[src/rtl/fg_period_sequencer.sv]
// Period sequencer for the function-generator datapath: prescaled clock-enable, period counter CR,
// and shadowed waveform configuration committed only at period wraps. Define FG_BURST_EN for burst mode.
module fg_period_sequencer #(
  parameter int unsigned COUNTER_BITWIDTH   = 32,
  parameter int unsigned WAVEFORM_BITWIDTH  = 16,
  parameter int unsigned PRESCALER_BITWIDTH = 8
`ifdef FG_BURST_EN
  , parameter int unsigned BURST_BITWIDTH   = 16
`endif
) (
  input  logic                          clk_i,
  input  logic                          rstn_i,
  input  logic                          start_i,
  input  logic                          stop_i,
  input  logic [PRESCALER_BITWIDTH-1:0] prescaler_i,
`ifdef FG_BURST_EN
  input  logic [BURST_BITWIDTH-1:0]     burst_count_i,
`endif
  input  logic                          cfg_valid_i,
  output logic                          cfg_ready_o,
  input  logic [COUNTER_BITWIDTH-1:0]   cfg_period_i,
  input  logic [COUNTER_BITWIDTH-1:0]   cfg_on_i,
  input  logic [WAVEFORM_BITWIDTH-1:0]  cfg_k_rise_i,
  input  logic [WAVEFORM_BITWIDTH-1:0]  cfg_k_fall_i,
  input  logic [WAVEFORM_BITWIDTH-1:0]  cfg_amplitude_i,
  output logic                          clk_en_o,
  output logic [COUNTER_BITWIDTH-1:0]   CR_o,
  output logic [COUNTER_BITWIDTH-1:0]   counter_o,
  output logic [COUNTER_BITWIDTH-1:0]   ON_counter_o,
  output logic [WAVEFORM_BITWIDTH-1:0]  k_rise_o,
  output logic [WAVEFORM_BITWIDTH-1:0]  k_fall_o,
  output logic [WAVEFORM_BITWIDTH-1:0]  amplitude_o,
  output logic                          busy_o,
  output logic                          period_done_o,
  output logic                          done_o
);

  typedef enum logic [1:0] {IDLE, RUN, STOPPING} state_t;

  state_t state, state_next;

  logic [PRESCALER_BITWIDTH-1:0] presc;
  logic [PRESCALER_BITWIDTH-1:0] presc_cnt;
  logic [COUNTER_BITWIDTH-1:0]   sh_period;
  logic [COUNTER_BITWIDTH-1:0]   sh_on;
  logic [WAVEFORM_BITWIDTH-1:0]  sh_k_rise;
  logic [WAVEFORM_BITWIDTH-1:0]  sh_k_fall;
  logic [WAVEFORM_BITWIDTH-1:0]  sh_amplitude;
  logic tick, wrap, go, last_period, handshake, commit, burst_last;

`ifdef FG_BURST_EN
  logic [BURST_BITWIDTH-1:0] burst_len;
  logic [BURST_BITWIDTH-1:0] burst_cnt;
  assign burst_last = (burst_len != '0) && ((burst_cnt + BURST_BITWIDTH'(1)) == burst_len);
`else
  assign burst_last = 1'b0;
`endif

  assign tick      = (state != IDLE) && (presc_cnt == '0);
  assign wrap      = tick && (CR_o == counter_o);
  assign clk_en_o  = tick;
  assign busy_o    = (state != IDLE);
  assign handshake = cfg_valid_i && cfg_ready_o;
  // A pending shadow commits immediately when idle, otherwise only on a wrap edge.
  assign commit    = !cfg_ready_o && ((state == IDLE) || wrap);

  always_ff @(posedge clk_i) begin
    if (!rstn_i) state <= IDLE;
    else         state <= state_next;
  end

  always_comb begin
    state_next  = state;
    go          = 1'b0;
    last_period = 1'b0;
    case (state)
      IDLE: begin
        if (start_i && !stop_i) begin
          state_next = RUN;
          go         = 1'b1;
        end
      end
      RUN: begin
        if (wrap && burst_last) begin
          state_next  = IDLE;
          last_period = 1'b1;
        end else if (stop_i) begin
          state_next = STOPPING;
        end
      end
      STOPPING: begin
        if (wrap) begin
          state_next  = IDLE;
          last_period = 1'b1;
        end
      end
      default: state_next = IDLE;
    endcase
  end

  always_ff @(posedge clk_i) begin
    if (!rstn_i) begin
      presc         <= '0;
      presc_cnt     <= '0;
      CR_o          <= '0;
      period_done_o <= 1'b0;
      done_o        <= 1'b0;
`ifdef FG_BURST_EN
      burst_len     <= '0;
      burst_cnt     <= '0;
`endif
    end else begin
      period_done_o <= wrap;
      done_o        <= last_period;
      if (go) begin
        presc     <= prescaler_i;
        presc_cnt <= '0;
        CR_o      <= '0;
`ifdef FG_BURST_EN
        burst_len <= burst_count_i;
        burst_cnt <= '0;
`endif
      end else if (state != IDLE) begin
        presc_cnt <= (presc_cnt == presc) ? '0 : presc_cnt + PRESCALER_BITWIDTH'(1);
        if (tick) CR_o <= wrap ? '0 : CR_o + COUNTER_BITWIDTH'(1);
`ifdef FG_BURST_EN
        if (wrap) burst_cnt <= burst_cnt + BURST_BITWIDTH'(1);
`endif
      end
    end
  end

  always_ff @(posedge clk_i) begin
    if (!rstn_i) begin
      cfg_ready_o  <= 1'b1;
      sh_period    <= '0;
      sh_on        <= '0;
      sh_k_rise    <= '0;
      sh_k_fall    <= '0;
      sh_amplitude <= '0;
      counter_o    <= '0;
      ON_counter_o <= '0;
      k_rise_o     <= '0;
      k_fall_o     <= '0;
      amplitude_o  <= '0;
    end else begin
      if (handshake) begin
        cfg_ready_o  <= 1'b0;
        sh_period    <= cfg_period_i;
        sh_on        <= cfg_on_i;
        sh_k_rise    <= cfg_k_rise_i;
        sh_k_fall    <= cfg_k_fall_i;
        sh_amplitude <= cfg_amplitude_i;
      end
      if (commit) begin
        cfg_ready_o  <= 1'b1;
        counter_o    <= sh_period;
        ON_counter_o <= sh_on;
        k_rise_o     <= sh_k_rise;
        k_fall_o     <= sh_k_fall;
        amplitude_o  <= sh_amplitude;
      end
    end
  end

endmodule

[config.mk]
export PLATFORM = asap7
export DESIGN_NAME = fg_period_sequencer
export DESIGN_NICKNAME = d
export VERILOG_FILES = /design/src/rtl/fg_period_sequencer.sv
export SDC_FILE = /design/constraint.sdc
export NUM_CORES = 1
export LEC_CHECK = 0
export BUFFER_PORTS_ARGS = -buffer_cell BUFx2_ASAP7_75t_R
export CORE_MARGIN = 1
export CORE_UTILIZATION = 56
export CORNER = BC
export CTS_CLUSTER_DIAMETER = 5
export DETAILED_ROUTE_END_ITERATION = 8
export MAX_ROUTING_LAYER = M5
export PLACE_DENSITY_LB_ADDON = 0.05
export SLEW_MARGIN = 20
export SYNTH_ARGS = -nofsm -noshare
export SYNTH_HDL_FRONTEND = slang
export SYNTH_SLANG_ARGS = --single-unit
[constraint.sdc]
# times in ps, capacitances in fF
create_clock -name clk_i -period 270 [get_ports clk_i]
set_input_delay 40.5 -clock clk_i [delete_from_list [all_inputs] [get_ports clk_i]]
set_output_delay 40.5 -clock clk_i [all_outputs]
set_load 1 [all_outputs]
==> metrics.md, run 1 <==
| Metric | Value |
|---|---|
| Worst-Skew Late Latency | 71 ps |
| Final hold vios | 0 |
| DR pass1 iterations | 4 |
| Hold path cells | 3 |
| Hold Crit Class | primary input to flop |
| CP peak stage delay | 47 ps |
| Least-Margin Pin Slew | 271 ps |
| Relative slew margins | 15.3% |
| Die H | 19.6 um |
| H-tree levels | 2 |
| First-pass GRT wire length | 6200 um |
| Syn Nets | 1467 |
| Width of the die | 19.6 um |
| Worst-path clk slew | 12 ps |
| Final min period | 276 ps |
| Post-placement setup slack | 3.39 ps |
| GP Congestion | 0.589 |
| Hpwl dp | 2660 um |
| P_leak | 143 nW |
| Startpoint Class | flop |
| Final count of negative-setup-slack endpoints | 29 |
| Run status | finished, violations left |
| DIE AREA | 386 um2 |
| Crit-path cells | XOR2x2, OR4x1, OR3x1, OR4x2, BUFx10, AO21x1, OA211x2 |
| Post-Synthesis Cells | 1342 |
| Core area | 309 um2 |
| Failing checks | setup timing |
| Maximum Capacitance Violations | 0 |
| Reg-to-Reg End | ON_counter_o[3] |
| Post-route ant nets | 0 |
| Crit path max fanout | 59 |
| Fin worst setup slack | -5.66 ps |
| Peak VDD IR | 5950 uV |
| Crit path capture type | flop |
| Row count | 65 |
| CTS tree | built |
| Worst Path Class, Setup | flop to flop |
| Post-synthesis sequential area ratio | 46.3% |
| Pwr dens | 18300 nW/um2 |
| Drt via density | 7.03 |
| Synth unique cells | 28 |
| R2r startpoint | CR_o[16] |
| Area of the mapped netlist | 174 um2 |
| Bufs on Longest Clock Path | 3 |
| Grt total ovfl | 0 |
| Final net count | 1928 |
| Yosys reg bits | 277 |
| Final total power | 4.04 mW |
| Clock sink total | 277 |
| RSZ-0062 raised after global routing | false |
| Yosys warns | 1 |
| Initial drt markers | 373 |
| Ports | 274 |
| Avg Cell Area, Syn | 0.130 um2 |
| Initial Utilization | 56.5% |
| Slew Viols, Final | 0 |
| Worst clock skew | 5.65 ps |
| Vias in the first global route | 12700 |
| Routed len/inst | 2.11 um |
| Share of layout cells above drive strength 1 | 51.3% |
| Critical Path AT | 339 ps |
| Synthesis-to-finish area growth | 26.8% |
| Vias | 13800 |
| Hold Crit Start | cfg_on_i[19] |
| Reg2Reg Setup Slack | -6 ps |
| Asr flop ratio synth | 0% |
| Ant. Diodes | 0 |
| # DRC | 0 |
| Post-Route WL | 4130 um |
| Hold Path Sink | sh_on[19] |
| Largest net degree at the start of global routing | 121 |
| Number of fill cells | 1543 |
| Total Routing Usage GR | 15.9% |
| Port buffer count | 273 |
| TritonCTS buffer count | 38 |
| Top FF cell, synth | DFFHQNx1 |
| Worst reg2reg path depth | 7 |
| Fmax | 3630 MHz |
| Final worst path period share | 102% |
| CTS Root Cell | BUFx4 |
| Crit path max-delay cell type | DFFHQNx1 |
| WP data required | 334 ps |
[worst max-delay path by stage]
| stage | endpoint | from |
|---|---|---|
| 4_1_cts | ON_counter_o[8] | CR_o[29] |
| 3_3_place_gp | ON_counter_o[19] | CR_o[29] |
| 3_5_place_dp | ON_counter_o[8] | CR_o[29] |
| 2_1_floorplan | ON_counter_o[0] | CR_o[3] |
| 6_report | ON_counter_o[3] | CR_o[16] |
| 5_1_grt | k_fall_o[13] | CR_o[16] |
[sequential cells by signal, indices dropped and copies added, names as in the netlist]
register,count
sh_period,32
period_done_o,1
k_fall_o,16
ON_counter_o,32
sh_amplitude,16
state,2
presc,8
sh_on,32
counter_o,32
CR_o,32
sh_k_fall,16
done_o,1
amplitude_o,16
presc_cnt,8
k_rise_o,16
cfg_ready_o,1
sh_k_rise,16
[cells in the mapped netlist (all sizes together) (2+ instances only)]
cell type,instances,area (um2)
OR5,11,1.28
XNOR2,28,4.51
NAND3,2,0.321
OA211,236,27.5
DFFHQN,277,80.8
AO21,225,19.7
AND2,23,2.01
XOR2,32,5.13
OR3,26,2.27
NAND2,21,1.90
OAI21,10,1.17
OR4,26,2.67
OR2,8,0.700
BUF,117,9.40
INV,265,11.6
NOR2,2,0.175
AND3,21,1.84
AND4,6,0.612
NOR3,2,0.321
OA21,2,0.204
[power breakdown]
group	switching, mW	leakage [nW]	internal (mW)
registers	0.0435	44.9	1.71
logic	0.323	89.2	0.418
clock network	0.619	8.90	0.922
total	0.986	143	3.05
[metrics by stage]
step,instance area [um2],setup TNS [ps],utilization (%),cells,hold slack (ps)
2_1_floorplan,174,0,-,1342,45.6
3_3_place_gp,195,0,63.1,1689,51.1
3_5_place_dp,195,0,63.1,1689,51.2
4_1_cts,217,0,70.2,1908,0.00420
5_1_grt,221,0,71.6,1958,-0.154
6_report,221,-69.5,71.6,1958,2.86
[critical path: cells and delay by family, from the launching register on]
family / cells / cell delay, ps
and+or+nand+nor: 3 / 88
DFF: 1 / 47
buffers and inverters: 1 / 24
AOI/OAI and AO/OA: 2 / 52
xor gates and xnor gates: 1 / 27
[layout by cell type, fill, tap and decap left out, types with 4 or more instances in the layout]
master,n
OAI21x1,10
OR5x1,11
AND2x2,23
OA211x2,236
BUFx4,5
XOR2x2,32
DFFHQNx1,277
OR4x1,25
BUFx4f,6
AND3x1,21
BUFx2,475
OR2x2,8
BUFx3,54
OR3x1,26
INVx1,263
XNOR2x2,27
AND4x1,6
NAND2x1,18
BUFx6f,8
INVx3,7
BUFx8,36
AO21x1,225
BUFx24,4
[kinds of logic after synthesis]
family,count (synthesis),synth area share [%]
simple gates,148,8.08
xor+xnor,60,5.52
compound gates,475,28.0
buf+inv,382,12.1
flops,277,46.3
[final cells by class]
class                   instances  area [um2]  share of cell area (%)
clock inverters                10        1.28                   0.580
clock buffers                  55        9.42                    4.26
well taps                     130        3.79                    1.71
inverters                     265        11.6                    5.26
multi-input cells             683        72.8                    32.9
repair buffers                538        41.6                    18.8
flip-flops and latches        277        80.8                    36.5
[routing by layer]
layer	track usage, %	routed length, um	up-vias
M1	-	-	5447
M2	27.5	1490	7178
M3	24.8	1990	918
M4	3.52	428	224
M5	3.82	212	0
M6	-	0	0
M7	-	0	-
[timing repair]
item / 4_1_cts / 5_1_grt
setup buffers: 0 / 4
hold buffers: 154 / 44
resized for setup: 0 / 7
endpoints found under the hold margin: 123 / 44
endpoints found under the setup margin: 0 / 67
(Power assumes the default switching activity.)
==> inputs of run 2 (changes only) <==
--- a/config.mk
+++ b/config.mk
@@ -13,6 +13,7 @@
 export DETAILED_ROUTE_END_ITERATION = 8
 export MAX_ROUTING_LAYER = M5
 export PLACE_DENSITY_LB_ADDON = 0.05
+export REMOVE_ABC_BUFFERS = 1
 export SLEW_MARGIN = 20
 export SYNTH_ARGS = -nofsm -noshare
 export SYNTH_HDL_FRONTEND = slang
==> run 2 against run 1 <==
The flow still finishes with violations (setup timing). Register-to-register slack worse by 6 ps. Non-clock buffer count down 5. Cell count down 0.51%. Via count up 0.44%. Worst hold slack worse by 0.18 ps.
==> metrics.md, run 2 (synthesis results as in run 1) <==
| Metric | Value |
|---|---|
| Busiest grt layer | M2 |
| Routed len/inst | 2.11 um |
| Ant. Diodes | 0 |
| Crit-path cells | INVx2, BUFx6f, NAND2x2, BUFx24, OA211x2 |
| Peak VDD IR | 5320 uV |
| Worst-Skew Late Latency | 70 ps |
| TritonCTS buffer count | 38 |
| P_leak | 143 nW |
| Clock sink total | 277 |
| GR Util M2 | 28.3% |
| Initial drt markers | 392 |
| Vias in the first global route | 12800 |
| Crit path max-delay cell type | OA211x2 |
| CTS Root Cell | BUFx4 |
| H-tree levels | 2 |
| # DRC | 0 |
| Share of layout cells above drive strength 1 | 51.0% |
| Crit path max fanout | 112 |
| Worst-path clk slew | 12 ps |
| Largest net degree at the start of global routing | 113 |
| First-pass GRT wire length | 6220 um |
| Post-route ant nets | 0 |
| Setup_tns | -213 ps |
| Post-placement setup slack | 5.63 ps |
| Fin worst setup slack | -11.7 ps |
| DIE AREA | 386 um2 |
| Worst hold slack | 2.69 ps |
| GP Congestion | 0.607 |
| WP data required | 334 ps |
| CTS tree | built |
| Total Routing Usage GR | 16.0% |
| Critical Path AT | 345 ps |
| Hpwl dp | 2600 um |
| Fmax | 3550 MHz |
| DR pass1 iterations | 4 |
| Die H | 19.6 um |
| RSZ-0062 raised after global routing | true |
| Number of fill cells | 1632 |
| Relative slew margins | 20.6% |
| Startpoint Class | flop |
| M3 Use GR | 24.7% |
| Final min period | 282 ps |
| M4 Usage GRT | 3.70% |
| Final worst path period share | 104% |
| Width of the die | 19.6 um |
| Most frequent cells in the layout | BUFx2 (478), DFFHQNx1 (277), INVx1 (263), OA211x2 (236), AO21x1 (225) |
| Slew Viols, Final | 0 |
| Reg2Reg Setup Slack | -12 ps |
| Core area | 309 um2 |
| Failing checks | setup timing |
| Grt total ovfl | 0 |
| Final total power | 4.04 mW |
| Worst clock skew | 5.32 ps |
| Drt via density | 7.10 |
| Worst Path Class, Setup | flop to flop |
| Port buffer count | 273 |
| Vias | 13800 |
| Least-Margin Pin Slew | 254 ps |
| Final count of negative-setup-slack endpoints | 34 |
| Crit path capture type | flop |
| Final net count | 1924 |
| Ports | 274 |
| Initial Utilization | 56.5% |
| Run status | finished, violations left |
| Pwr dens | 18300 nW/um2 |
| Bufs on Longest Clock Path | 3 |
| Row count | 65 |
| Post-Route WL | 4120 um |
| Hold Crit Class | primary input to flop |
| Final hold vios | 0 |
| Synthesis-to-finish area growth | 26.6% |
| CP peak stage delay | 61 ps |
| Maximum Capacitance Violations | 0 |
| Commonest non-fill, non-tap cell in the layout | BUFx2 |
-- run 2: cell types whose count changed in the layout (fill, tap and decap cells not counted) --
| cell | change |
|---|---|
| BUFx3 | -10 |
| INVx3 | -4 |
| BUFx12 | +3 |
| BUFx2 | +3 |
| BUFx4f | -3 |
| BUFx6f | +2 |
| CKINVDCx5p33 | -2 |
| BUFx10 | -1 |
| BUFx16f | +1 |
| BUFx24 | +1 |
| INVx5 | -1 |
| NAND2x1 | +1 |
-- run 2: power by group --
part / switching [mW] / total, mW / internal (mW)
clock network: 0.578 / 1.54 / 0.961
logic: 0.321 / 0.741 / 0.420
registers: 0.0451 / 1.76 / 1.72
total: 0.943 / 4.04 / 3.10
-- run 2: stage by stage --
| stage | instance area [um2] | util [%] | instances |
|---|---|---|---|
| CTS | 215 | 69.5 | 1877 |
| global route | 221 | 71.5 | 1948 |
| global placement | 195 | 63.0 | 1681 |
| finish | 221 | 71.5 | 1948 |
| floorplan | 165 | - | 1225 |
| detailed placement | 195 | 63.0 | 1681 |
-- run 2: final timing paths --
check              startpoint        endpoint  depth (start not counted)
max               cfg_ready_o    sh_period[8]                          5
min reg2reg    amplitude_o[4]  amplitude_o[4]                          2
max reg2reg       cfg_ready_o    sh_period[8]                          5
min          cfg_period_i[22]   sh_period[22]                          3
-- run 2: per-layer routing --
metal	up-vias	routed length, um
M7	-	0
M6	0	0
M5	0	158
M4	203	417
M3	901	1950
M2	7288	1600
M1	5435	-
-- run 2: worst max-delay path, delay by kind of cell, from the launching register on --
kind	cells	cell delay (ps)
DFF	1	50
AOI/OAI and AO/OA	1	61
buffers and inverters	3	62
and+or+nand+nor	1	12
-- run 2: final cells by class --
cell class / instances / area, um2 / share of cell area [%]
sequential: 277 / 80.8 / 36.6
multi-input combinational: 684 / 72.9 / 33.0
timing repair buffer: 533 / 41.7 / 18.9
inverter: 265 / 11.6 / 5.27
clock buffer: 56 / 9.89 / 4.48
tap: 130 / 3.79 / 1.72
clock inverter: 3 / 0.248 / 0.112
-- run 2: what timing repair did --
item | in CTS | in global routing
setup buffers | 0 | 2
hold buffers | 137 | 64
setup endpoints to repair | 0 | 56
hold endpoints to repair | 122 | 64
resized for setup | 0 | 8
==> inputs of run 3 (changes only) <==
--- a/config.mk
+++ b/config.mk
@@ -5,12 +5,14 @@
 export SDC_FILE = /design/constraint.sdc
 export NUM_CORES = 1
 export LEC_CHECK = 0
+export ABC_AREA = 1
 export BUFFER_PORTS_ARGS = -buffer_cell BUFx2_ASAP7_75t_R
 export CORE_MARGIN = 1
-export CORE_UTILIZATION = 56
+export CORE_UTILIZATION = 58
 export CORNER = BC
 export CTS_CLUSTER_DIAMETER = 5
 export DETAILED_ROUTE_END_ITERATION = 8
+export GPL_TIMING_DRIVEN = 0
 export MAX_ROUTING_LAYER = M5
 export PLACE_DENSITY_LB_ADDON = 0.05
 export REMOVE_ABC_BUFFERS = 1
==> run 3 against run 2 <==
Cell count is 21% higher. The flow now finishes without violations. Global-route usage is 0.78 points higher. Critical path type unchanged. Worst setup slack better by 16 ps. Clock power is 8% higher. Critical endpoint is now k_fall_o[12]. Cell area is 29% higher.
==> metrics.md, run 3 <==
| Metric | Value |
|---|---|
| Run status | finished clean |
| Fmax | 3760 MHz |
| Row count | 71 |
| Post-synthesis sequential area ratio | 36.6% |
| Drt via density | 6.75 |
| Critical Path AT | 335 ps |
| Switching Power | 1.27 mW |
| Vias in the first global route | 15400 |
| CTS Root Cell | BUFx4 |
| DIE AREA | 462 um2 |
| Routed len/inst | 2.10 um |
| Vias | 15900 |
| Port buffer count | 273 |
| Hpwl dp | 3420 um |
| M4 Wirelength | 517 um |
| Crit-path cells | XNOR2x2, NAND2x1, NOR2x1, NAND2x1, NOR2x1, NAND2x1, OAI21x1, BUFx3, BUFx16f, BUFx10, NAND3x2, AOI21x1 |
| Initial drt markers | 207 |
| Final count of negative-setup-slack endpoints | 0 |
| GP Congestion | 0.645 |
| Most frequent CP cell | NAND2x1 |
| Ports | 274 |
| Combinational power share | 23.3% |
| Pwr dens | 15500 nW/um2 |
| Top post-synthesis cells by count | INVx1 (296), DFFHQNx1 (277), NAND2x1 (182) |
| Reg2Reg Setup Slack | 4 ps |
| Crit path max fanout | 20 |
| P_leak | 194 nW |
| Setup_tns | 0 ps |
| Ant. Diodes | 0 |
| Core area | 373 um2 |
| Bufs on Longest Clock Path | 3 |
| # DRC | 0 |
| RSZ-0062 raised after global routing | true |
| First-pass GRT wire length | 7680 um |
| Worst Path Class, Setup | flop to flop |
| Grt total ovfl | 0 |
| Crit path capture type | flop |
| Die H | 21.5 um |
| Asr flop ratio synth | 0% |
| Int Pwr | 3.16 mW |
| Top cells by area, synth | DFFHQNx1 (37%), NAND3x2 (9.0%), NAND2x1 (7.2%) |
| Synthesis-to-finish area growth | 29.4% |
| Startpoint Class | flop |
| Crit path max-delay cell type | DFFHQNx1 |
| Yosys reg bits | 277 |
| Slew Viols, Final | 0 |
| Share of layout cells above drive strength 1 | 46.7% |
| Top routing layer in use | M5 |
| Width of the die | 21.5 um |
| CTS tree | built |
| Final hold vios | 0 |
| Yosys top cell area share | 36.6% |
| WL M3 | 2490 um |
| Net Sw Frac | 28.7% |
| Total Routing Usage GR | 16.8% |
| Final net count | 2313 |
| Peak VDD IR | 5030 uV |
| Post-Synthesis Cells | 1615 |
| Post-route ant nets | 0 |
| Clock power frac | 37.5% |
| Maximum Capacitance Violations | 0 |
| CP peak stage delay | 44 ps |
| Worst-Skew Late Latency | 75 ps |
| Clock sink total | 277 |
| Yosys warns | 1 |
| Number of fill cells | 1798 |
| Hold Crit Class | primary input to flop |
| Hold path cells | 5 |
| Worst clock skew | 5.86 ps |
| Reg-to-Reg End | k_fall_o[12] |
| Worst-path clk slew | 12 ps |
| Most frequent cells in the layout | BUFx2 (524), INVx1 (292), DFFHQNx1 (246), NAND2x1 (182) |
| Avg Cell Area, Syn | 0.137 um2 |
| Commonest non-fill, non-tap cell in the layout | BUFx2 |
| M2 wire length | 1750 um |
| Fin worst setup slack | 4.38 ps |
| Hold Path Sink | state[0] |
| Finished Layout Cells | 2359 |
| WP data required | 339 ps |
| H-tree levels | 2 |
| Synth unique cells | 35 |
| Worst reg2reg path depth | 12 |
| Initial Utilization | 59.2% |
| Most frequent cell after synthesis | INVx1 |
| Relative slew margins | 65.3% |
| Area of the mapped netlist | 220 um2 |
| Top FF cell, synth | DFFHQNx1 |
| Least-Margin Pin Slew | 111 ps |
| Sequential Power Share | 39.3% |
| DP Cell Count | 1966 |
| Largest net degree at the start of global routing | 44 |
| DR pass1 iterations | 4 |
| Hold Crit Start | stop_i |
| TritonCTS buffer count | 42 |
| Worst hold slack | 7.49 ps |
| Final worst path period share | 98.4% |
| R2r startpoint | counter_o[18] |
| Synth area leader | DFFHQNx1 |
| Post-Route WL | 4960 um |
| Final min period | 266 ps |
| Post-placement setup slack | -96.3 ps |
==> run 3: cell types whose count changed after synthesis, sizes merged, moves of 109 or more <==
cell,delta
OA211,-117
AO21,-213
NAND2,+164
NAND3,+120
AOI21,+118
OAI21,+109
==> run 3: timing repair <==
item                       in CTS  in global routing
hold endpoints to repair      122                  1
pin swaps                       5                 14
setup endpoints to repair     225                115
gates resized for setup        37                 36
gates cloned                    2                  5
hold buffers                  244                  1
setup buffers                  47                 32
==> run 3: metal layers <==
metal | global-route usage (%) | vias up
M2 | 27.5 | 8595
M7 | - | -
M6 | - | 0
M3 | 27.1 | 828
M5 | 3.47 | 0
M1 | - | 6269
M4 | 4.53 | 234
==> run 3: layout make-up <==
class	instances	area (um2)	area share [%]
clock inverters	12	0.991	0.348
inverters	299	13.3	4.66
multi-input cells	924	118	41.2
well taps	142	4.14	1.45
flip-flops and latches	277	81.2	28.5
repair inverters	1	0.0875	0.0307
clock buffers	61	10.3	3.61
repair buffers	643	57.7	20.2
==> run 3: worst max-delay path, delay by kind of cell, from the launching register on <==
family / cells / cell delay [ps]
AOI/OAI and AO/OA: 2 / 21
xor gates and xnor gates: 1 / 30
buffers and inverters: 3 / 56
DFF: 1 / 44
and+or+nand+nor: 6 / 83
==> run 3: logic make-up (layout without fill, tap and decap cells) <==
family | after synthesis | count (layout) | synth area share (%)
flops | 277 | 277 | 36.6
xor+xnor | 61 | 61 | 4.49
simple gates | 474 | 475 | 27.5
compound gates | 388 | 388 | 20.6
buf+inv | 415 | 1016 | 10.8
==> run 3: how the worst max path moves through the flow <==
stage                  startpoint         endpoint  slack [ps]  depth (start not counted)
global route        counter_o[18]   amplitude_o[2]          -1                         13
CTS                      CR_o[14]  ON_counter_o[5]          -1                         13
detailed placement    cfg_ready_o        sh_on[29]         -96                          8
floorplan             cfg_ready_o  sh_amplitude[0]       -3010                          3
finish              counter_o[18]     k_fall_o[12]           4                         12
global placement      cfg_ready_o    sh_period[16]       -3944                          3
==> run 3: power by group through the flow <==
| stage | Clock (mW) | Sequential (mW) | Combinational [mW] |
|---|---|---|---|
| after CTS | 1.67 | 1.74 | 0.981 |
| after detailed placement | 0 | 1.80 | 0.886 |
| after global placement | 0 | 1.85 | 0.993 |
| after floorplan | 0 | 1.84 | 0.790 |
| final | 1.66 | 1.74 | 1.03 |
| after global routing | 1.73 | 1.75 | 1.07 |
==> run 3: per-stage QoR <==
stage	util [%]	power (mW)	cell area [um2]
6_report	76.6	4.43	285
5_1_grt	76.6	4.54	285
4_1_cts	75.2	4.39	280
3_5_place_dp	66.3	2.68	247
3_3_place_gp	62.8	2.84	234
2_1_floorplan	-	2.63	210
